--- src/rtl/comparer_pkg.sv ---
// Shared types for the serial magnitude comparator: FSM states and one-hot result codes.
// Result bit order matches the LED order {led3, led2, led1} = {gt, eq, lt}.
package comparer_pkg;

  typedef enum logic [1:0] {
    IDLE    = 2'd0,
    COMPARE = 2'd1,
    DONE    = 2'd2
  } state_e;

  localparam logic [2:0] RES_LT = 3'b001;
  localparam logic [2:0] RES_EQ = 3'b010;
  localparam logic [2:0] RES_GT = 3'b100;

endpackage

--- src/rtl/comparer_chunk.sv ---
// Combinational CHUNK-bit unsigned magnitude compare; the N-bit form of the 1-bit a/b comparator.
module comparer_chunk #(
  parameter int CHUNK = 4
) (
  input  logic [CHUNK-1:0] i_a,
  input  logic [CHUNK-1:0] i_b,
  output logic             o_lt,
  output logic             o_eq,
  output logic             o_gt
);

  assign o_lt = (i_a <  i_b);
  assign o_eq = (i_a == i_b);
  assign o_gt = (i_a >  i_b);

endmodule

--- src/rtl/comparer_serial.sv ---
// Serial magnitude comparator: walks two WIDTH-bit operands MSB slice first, CHUNK bits per
// clock, stopping at the first differing slice; the lt/eq/gt result is held on the LEDs.
module comparer_serial
  import comparer_pkg::*;
#(
  parameter int WIDTH     = 16,
  parameter int CHUNK     = 4,
  parameter bit SIGNED_EN = 1'b1
) (
  input  logic                               clk,
  input  logic                               rst,
  input  logic                               in_valid,
  output logic                               in_ready,
  input  logic [WIDTH-1:0]                   a,
  input  logic [WIDTH-1:0]                   b,
  input  logic                               signed_mode,
  output logic                               out_valid,
  output logic                               led1,
  output logic                               led2,
  output logic                               led3,
  output logic                               busy,
  output logic [$clog2(WIDTH/CHUNK+1)-1:0]   cycles
);

  localparam int NSLICE = WIDTH / CHUNK;
  localparam int CW     = $clog2(NSLICE + 1);
  localparam logic [CW-1:0] LAST_IDX = CW'(NSLICE - 1);

  if (WIDTH < 1 || WIDTH % CHUNK != 0) begin : g_bad_params
    $error("comparer_serial: WIDTH must be >= 1 and a multiple of CHUNK");
  end

  state_e            r_state;
  state_e            w_state_next;
  logic [WIDTH-1:0]  r_a;
  logic [WIDTH-1:0]  r_b;
  logic [CW-1:0]     r_idx;
  logic [2:0]        r_leds;
  logic [CW-1:0]     r_cycles;

  logic              w_accept;
  logic              w_eff_signed;
  logic [WIDTH-1:0]  w_sign_mask;
  logic              w_lt;
  logic              w_eq;
  logic              w_gt;
  logic              w_last;
  logic              w_finish;

  assign w_accept     = (r_state == IDLE) && in_valid;
  assign w_eff_signed = signed_mode && SIGNED_EN;
  // Flipping both sign bits maps two's complement onto offset binary, so every slice compares unsigned.
  assign w_sign_mask  = WIDTH'(w_eff_signed) << (WIDTH - 1);
  assign w_last       = (r_idx == LAST_IDX);
  assign w_finish     = (r_state == COMPARE) && (!w_eq || w_last);

  comparer_chunk #(.CHUNK(CHUNK)) u_chunk (
    .i_a  (r_a[WIDTH-1 -: CHUNK]),
    .i_b  (r_b[WIDTH-1 -: CHUNK]),
    .o_lt (w_lt),
    .o_eq (w_eq),
    .o_gt (w_gt)
  );

  // NOTE: every variable gets a default before the case so no path leaves it unassigned (no latch).
  always_comb begin
    w_state_next = r_state;
    case (r_state)
      IDLE:    if (in_valid) w_state_next = COMPARE;
      COMPARE: if (!w_eq || w_last) w_state_next = DONE;
      DONE:    w_state_next = IDLE;
      default: w_state_next = IDLE;
    endcase
  end

  // NOTE: sequential state uses non-blocking assignments so all registers update from pre-edge values.
  always_ff @(posedge clk) begin
    if (rst) begin
      r_state  <= IDLE;
      r_leds   <= 3'b000;
      r_cycles <= '0;
    end else begin
      r_state <= w_state_next;
      if (w_finish) begin
        r_leds   <= w_lt ? RES_LT : (w_gt ? RES_GT : RES_EQ);
        r_cycles <= r_idx + CW'(1);
      end
    end
  end

  // NOTE: the operand shifters and slice index are always loaded on acceptance before use, so they carry no reset.
  always_ff @(posedge clk) begin
    if (w_accept) begin
      r_a   <= a ^ w_sign_mask;
      r_b   <= b ^ w_sign_mask;
      r_idx <= '0;
    end else if (r_state == COMPARE && !w_finish) begin
      r_a   <= r_a << CHUNK;
      r_b   <= r_b << CHUNK;
      r_idx <= r_idx + CW'(1);
    end
  end

  assign in_ready  = (r_state == IDLE);
  assign busy      = (r_state == COMPARE);
  assign out_valid = (r_state == DONE);
  assign led1      = r_leds[0];
  assign led2      = r_leds[1];
  assign led3      = r_leds[2];
  assign cycles    = r_cycles;

endmodule

--- config.mk ---
export PLATFORM = ihp-sg13g2
export DESIGN_NAME = comparer_serial
export DESIGN_NICKNAME = d
export VERILOG_FILES = /design/src/rtl/comparer_pkg.sv /design/src/rtl/comparer_chunk.sv /design/src/rtl/comparer_serial.sv
export SDC_FILE = /design/constraint.sdc
export NUM_CORES = 1
export LEC_CHECK = 0
export BUFFER_PORTS_ARGS = -buffer_cell sg13g2_buf_2
export CAP_MARGIN = 25
export CORE_MARGIN = 20
export CORE_UTILIZATION = 50
export CTS_CLUSTER_SIZE = 8
export DETAILED_ROUTE_END_ITERATION = 7
export PLACE_DENSITY_LB_ADDON = 0.25
export SLEW_MARGIN = 15
export SYNTH_ARGS = -nofsm -noshare
export SYNTH_HDL_FRONTEND = slang
export SYNTH_SLANG_ARGS = --single-unit
export TNS_END_PERCENT = 20
--- constraint.sdc ---
create_clock -name clk -period 1.5 [get_ports clk]
set_input_delay 0.075 -clock clk [delete_from_list [all_inputs] [get_ports clk]]
set_output_delay 0.075 -clock clk [all_outputs]
set_load 0.005 [all_outputs]
# Word level (Yosys, flattened, before mapping)
# Index checks and enable logic that the tools add are counted.
[word_totals]
reg_bits = 43
elab_cells = 35
[op_classes]
addsub = 1
magnitude_cmp = 2
n_eq_ne = 6
muxes = 9
n_bitwise = 2
n_reduce_logical = 9
[ops]
columns = ["op", "n"]
rows = [
  ["$mux 16", 4],
  ["$xor 16x16->16", 2],
  ["$mux 3", 2],
  ["$eq 4x4->1", 1],
  ["$gt 4x4->1", 1],
  ["$lt 4x4->1", 1],
  ["$mux 2", 2],
  ["$pmux 2 s2", 1],
  ["$add 3x1->3 const B", 1],
  ["$eq 3x2->1 const B", 1],
  ["$logic_and 1x1->1", 3],
  ["$eq 2x1->1 const B", 1],
  ["$eq 2x2->1 const B", 1],
  ["$logic_not 1->1", 2],
  ["$logic_not 2->1", 1],
  ["$ne 2x1->1 const B", 1],
  ["$ne 2x2->1 const B", 1],
  ["$reduce_and 2->1", 1],
  ["$reduce_bool 2->1", 1],
  ["$logic_or 1x1->1", 1],
]

# Logic depth before layout (Yosys ltp)
[logic_depth]
ltp_word = 8
ltp_mapped = 8
depth_no_buf = 5

# Hierarchy
# A second synthesis with hierarchy kept.
[unflattened]
hier_cells = 241
hier_area_um2 = 3932.7
[modules_own_cells]
columns = ["module", "instances", "cells_each", "area_each_um2", "seq_area_each_um2"]
rows = [
  ["comparer_serial", 1, 220, 3724.1, 2106.5],
  ["comparer_chunk", 1, 21, 208.7, 0.0],
]

# Least setup slack after synthesis
# Ideal clock, no wire load.
[synth_timing]
kind = "register -> register"
start = "register r_b[15]"
end = "register r_a[12]"
setup_time_ps = 122
arrival_time_ps = 1145
path_slack_ps = 234
stages_incl_launch_ff = 8
synth_period_minus_slack_ps = 1266
path_cell_list = "dfrbpq_1 xnor2_1 nand4_1 nor3_2 buf_8 buf_16 mux2_1 mux2_1"
[synth_via]
elab_chain_cells = 7
[synth_rtl]
columns = ["item", "line", "text"]
rows = [
  ["start, declared", "comparer_serial.sv:36", "logic [WIDTH-1:0] r_b;"],
  ["start signal, assigned", "comparer_serial.sv:95", "r_b <= b ^ w_sign_mask;"],
  ["start signal, assigned", "comparer_serial.sv:99", "r_b <= r_b << CHUNK;"],
  ["$eq 4x4->1", "comparer_chunk.sv:13", "assign o_eq = (i_a == i_b);"],
  ["$logic_not 1->1", "comparer_serial.sv:55", "assign w_finish = (r_state == COMPARE) && (!w_eq || w_last);"],
  ["$logic_or 1x1->1", "comparer_serial.sv:55", ""],
  ["$logic_and 1x1->1", "comparer_serial.sv:55", ""],
  ["$logic_not 1->1", "comparer_serial.sv:97", "end else if (r_state == COMPARE && !w_finish) begin"],
  ["$logic_and 1x1->1", "comparer_serial.sv:97", ""],
  ["$reduce_bool 2->1 (no source line)", "--", ""],
  ["end signal, assigned", "comparer_serial.sv:94", "r_a <= a ^ w_sign_mask;"],
  ["end signal, assigned", "comparer_serial.sv:98", "r_a <= r_a << CHUNK;"],
  ["end, declared", "comparer_serial.sv:35", "logic [WIDTH-1:0] r_a;"],
]
# Every way passes these cells.
# A chain may end at the register's enable or synchronous reset.

# Final worst setup path
[layout_timing]
start = "register r_b[14]"
end = "register r_a[7]"
# The elaborated chain is that of the path after synthesis.

==> results.py <==
metrics = {
    "outcome": {
        "status": "finished clean",
    },
    "worst_setup_path": {
        "cp_cell_sequence": "xnor2_1, nand4_1, nor3_2, buf_8, buf_2, mux2_1, mux2_1",
        "path_max_fanout": 8,
        "slowest_delay_ns": 0.23,
        "end_kind": "flip-flop",
        "critPathMostFrequentCell": "mux2_1",
        "reg2reg_to": "r_a[7]",
        "worst_ep_required_time_ns": 1.61,
        "ff2ff_setup_slack_ns": 0.17,
        "cp_data_arrival_time_ns": 1.44,
        "worstSetupStartpointType": "flip-flop",
        "critical_path_class": "flip-flop to flip-flop",
        "r2r_cells": 7,
        "r2r-start": "r_b[14]",
        "cp_slowest_cell": "dfrbpq_1",
    },
    "clock_network": {
        "clock_latency_ns": 0.23,
        "clkSinkCount": 43,
        "root_buffer": "buf_4",
        "clk_path_buf_depth": 2,
        "cts_tree": "built",
        "cts_buffers": 9,
        "htreeDepth": 3,
        "clk_pin_slew_ns": 0.05,
    },
    "timing": {
        "skew_ns": 0.00551,
        "finalCritPeriodShare_pct": 88.8,
        "max_slew_margin_pct": 86.1,
        "finalHoldViolCount": 0,
        "timing.fmax_mhz": 751,
        "drv_fanout": 0,
        "finalSetupTns_ns": 0,
        "setup_ws_ns": 0.168,
        "drv_slew": 0,
        "finalSetupViolations": 0,
        "max_slew.worst_pin.slew_ns": 0.347,
        "period_minus_slack_ns": 1.33,
        "worst_hold_slack_ns": 0.0100,
        "rsz0062_at_grt": "no",
    },
    "place": {
        "dpl.cell_count": 278,
        "place.gp.congestion": 0.504,
        "portBuffers": 44,
        "pre_cts_ws_ns": 0.0854,
        "dpl.hpwl_um": 5030,
        "dpl_cell_area_mm2": 0.00459,
    },
    "drt": {
        "vias": 1434,
        "first_pass_iters": 4,
        "routedWlPerCell_um": 20.9,
        "wl_um": 6230,
        "drcViolationCount": 0,
        "drtIter0Drc": 78,
        "ant_nets": 0,
        "vias_per_cell": 4.81,
    },
    "grt": {
        "grt_max_degree": 9,
        "grt_pass1_vias": 1569,
        "overflow": 0,
        "antenna_found_initial": 0,
        "grt_pass1_wl_um": 9890,
        "gr-usage-all-layers_pct": 5.59,
    },
    "run": {
        "cap_violations": 0,
    },
    "yosys": {
        "yosysWarnings": 1,
        "syn_area_mm2": 0.00390,
        "yosysSeqAreaShare_pct": 53.9,
        "synth-seq-cells": 43,
        "syn_inst": 181,
        "yosysTopAreaCellShare_pct": 53.9,
        "syn_area_per_cell_um2": 21.6,
        "ys_top_cells_by_area": "dfrbpq_1, mux2_1, nand2_1",
        "netlist-cell-type-count": 24,
        "yosys.area.top_type": "dfrbpq_1",
    },
    "hold_path": {
        "hold_depth": 3,
        "hold_class": "input pin to flip-flop",
        "min_to": "r_a[2]",
        "min_from": "a[2]",
    },
    "pwr": {
        "total_power_mw": 2.85,
        "peakVddDrop_uv": 4510,
        "p_leak_nw": 178,
        "cellPowerDensity_mw_per_mm2": 588,
    },
    "finish": {
        "regArea_mm2": 0.00211,
        "final_cell_mix": "mux2_1, buf_2, dfrbpq_1, tiehi, nand2_1",
        "syn2layout_area_growth_pct": 24.0,
        "finalInstanceArea_mm2": 0.00484,
        "multi_input_area_mm2": 0.00160,
        "fin_nets": 331,
        "stdcell_count": 298,
        "drive_above_1_share_pct": 20.1,
        "antenna_cells": 0,
        "final_core_util_pct": 66.3,
        "final.fill_count": 380,
    },
    "die": {
        "fp.dieArea_mm2": 0.0165,
        "coreArea_mm2": 0.00730,
        "boundaryPins": 45,
        "rows": 22,
        "die_h_um": 128,
        "fp.dieW_um": 128,
        "start_util_pct": 53.5,
        "tap_cells": 0,
    },
}
-- critical path: cells and delay by family (launching register included) --
kind	cells	cell delay [ns]
multiplexers	2	0.31
XOR/XNOR	1	0.11
buffers and inverters	2	0.24
AND/OR/NAND/NOR	2	0.31
flip-flops	1	0.23
-- power by group --
group | internal, mW | switching, mW
clock network | 0.230 | 0.259
registers | 1.80 | 0.0843
logic | 0.291 | 0.179
-- logic make-up after synthesis --
logic type	synth area share [%]
muxes	22.3
xor gates and xnor gates	3.72
and+or+nand+nor	10.6
DFF	53.9
AOI/OAI and AO/OA	4.23
buffers and inverters	4.97
other	0.186
-- sequential cells by signal (all words and copies together), names as in the netlist --
register and count:
r_state 2, r_b 16, cycles 3, r_leds 3, r_a 16, r_idx 3
-- per-layer routing --
metal / vias up / GRT usage, % / wire length [um]
Metal4: 0 / 0 / 35
Metal5: - / 0 / 0
Metal1: 848 / - / -
Metal3: 9 / 8.65 / 2640
Metal2: 577 / 14.4 / 3550
-- Yosys cell counts --
| cell | count |
|---|---|
| a21oi_1 | 4 |
| nor2b_1 | 6 |
| xor2_1 | 4 |
| nor3_1 | 2 |
| and2_1 | 2 |
| nand2_1 | 21 |
| buf_8 | 2 |
| mux2_1 | 48 |
| nand3_1 | 1 |
| nor3_2 | 2 |
| nand2b_1 | 4 |
| xnor2_1 | 6 |
| inv_1 | 5 |
| a221oi_1 | 2 |
| or2_1 | 1 |
| o21ai_1 | 11 |
| tiehi | 1 |
| buf_16 | 2 |
| and3_1 | 1 |
| nand4_1 | 1 |
| nor2_1 | 7 |
| dfrbpq_1 | 43 |
| buf_1 | 4 |
| nor4_1 | 1 |
-- what timing repair did --
action,4_1_cts,5_1_grt
hold buffers,3,1
resized for setup,0,0
setup endpoints to repair,0,7
setup buffers,0,2
hold endpoints to repair,3,1
-- cell type report --
cell class	count	area share, %
clock inverter	5	0.562
tie	43	6.45
sequential	43	43.5
clock buffer	9	2.70
timing repair buffer	69	13.2
multi-input combinational	124	33.0
inverter	5	0.562
-- worst max path at each step --
stage / startpoint / endpoint / cells past startpoint
2_1_floorplan: r_b[15] / r_a[12] / 7
3_3_place_gp: r_b[14] / r_a[12] / 6
3_5_place_dp: r_b[14] / r_a[12] / 6
4_1_cts: r_b[14] / r_a[7] / 6
5_1_grt: r_b[13] / cycles[1] / 6
6_report: r_b[14] / r_a[7] / 7
No activity file was read; power rests on OpenSTA's default activity.
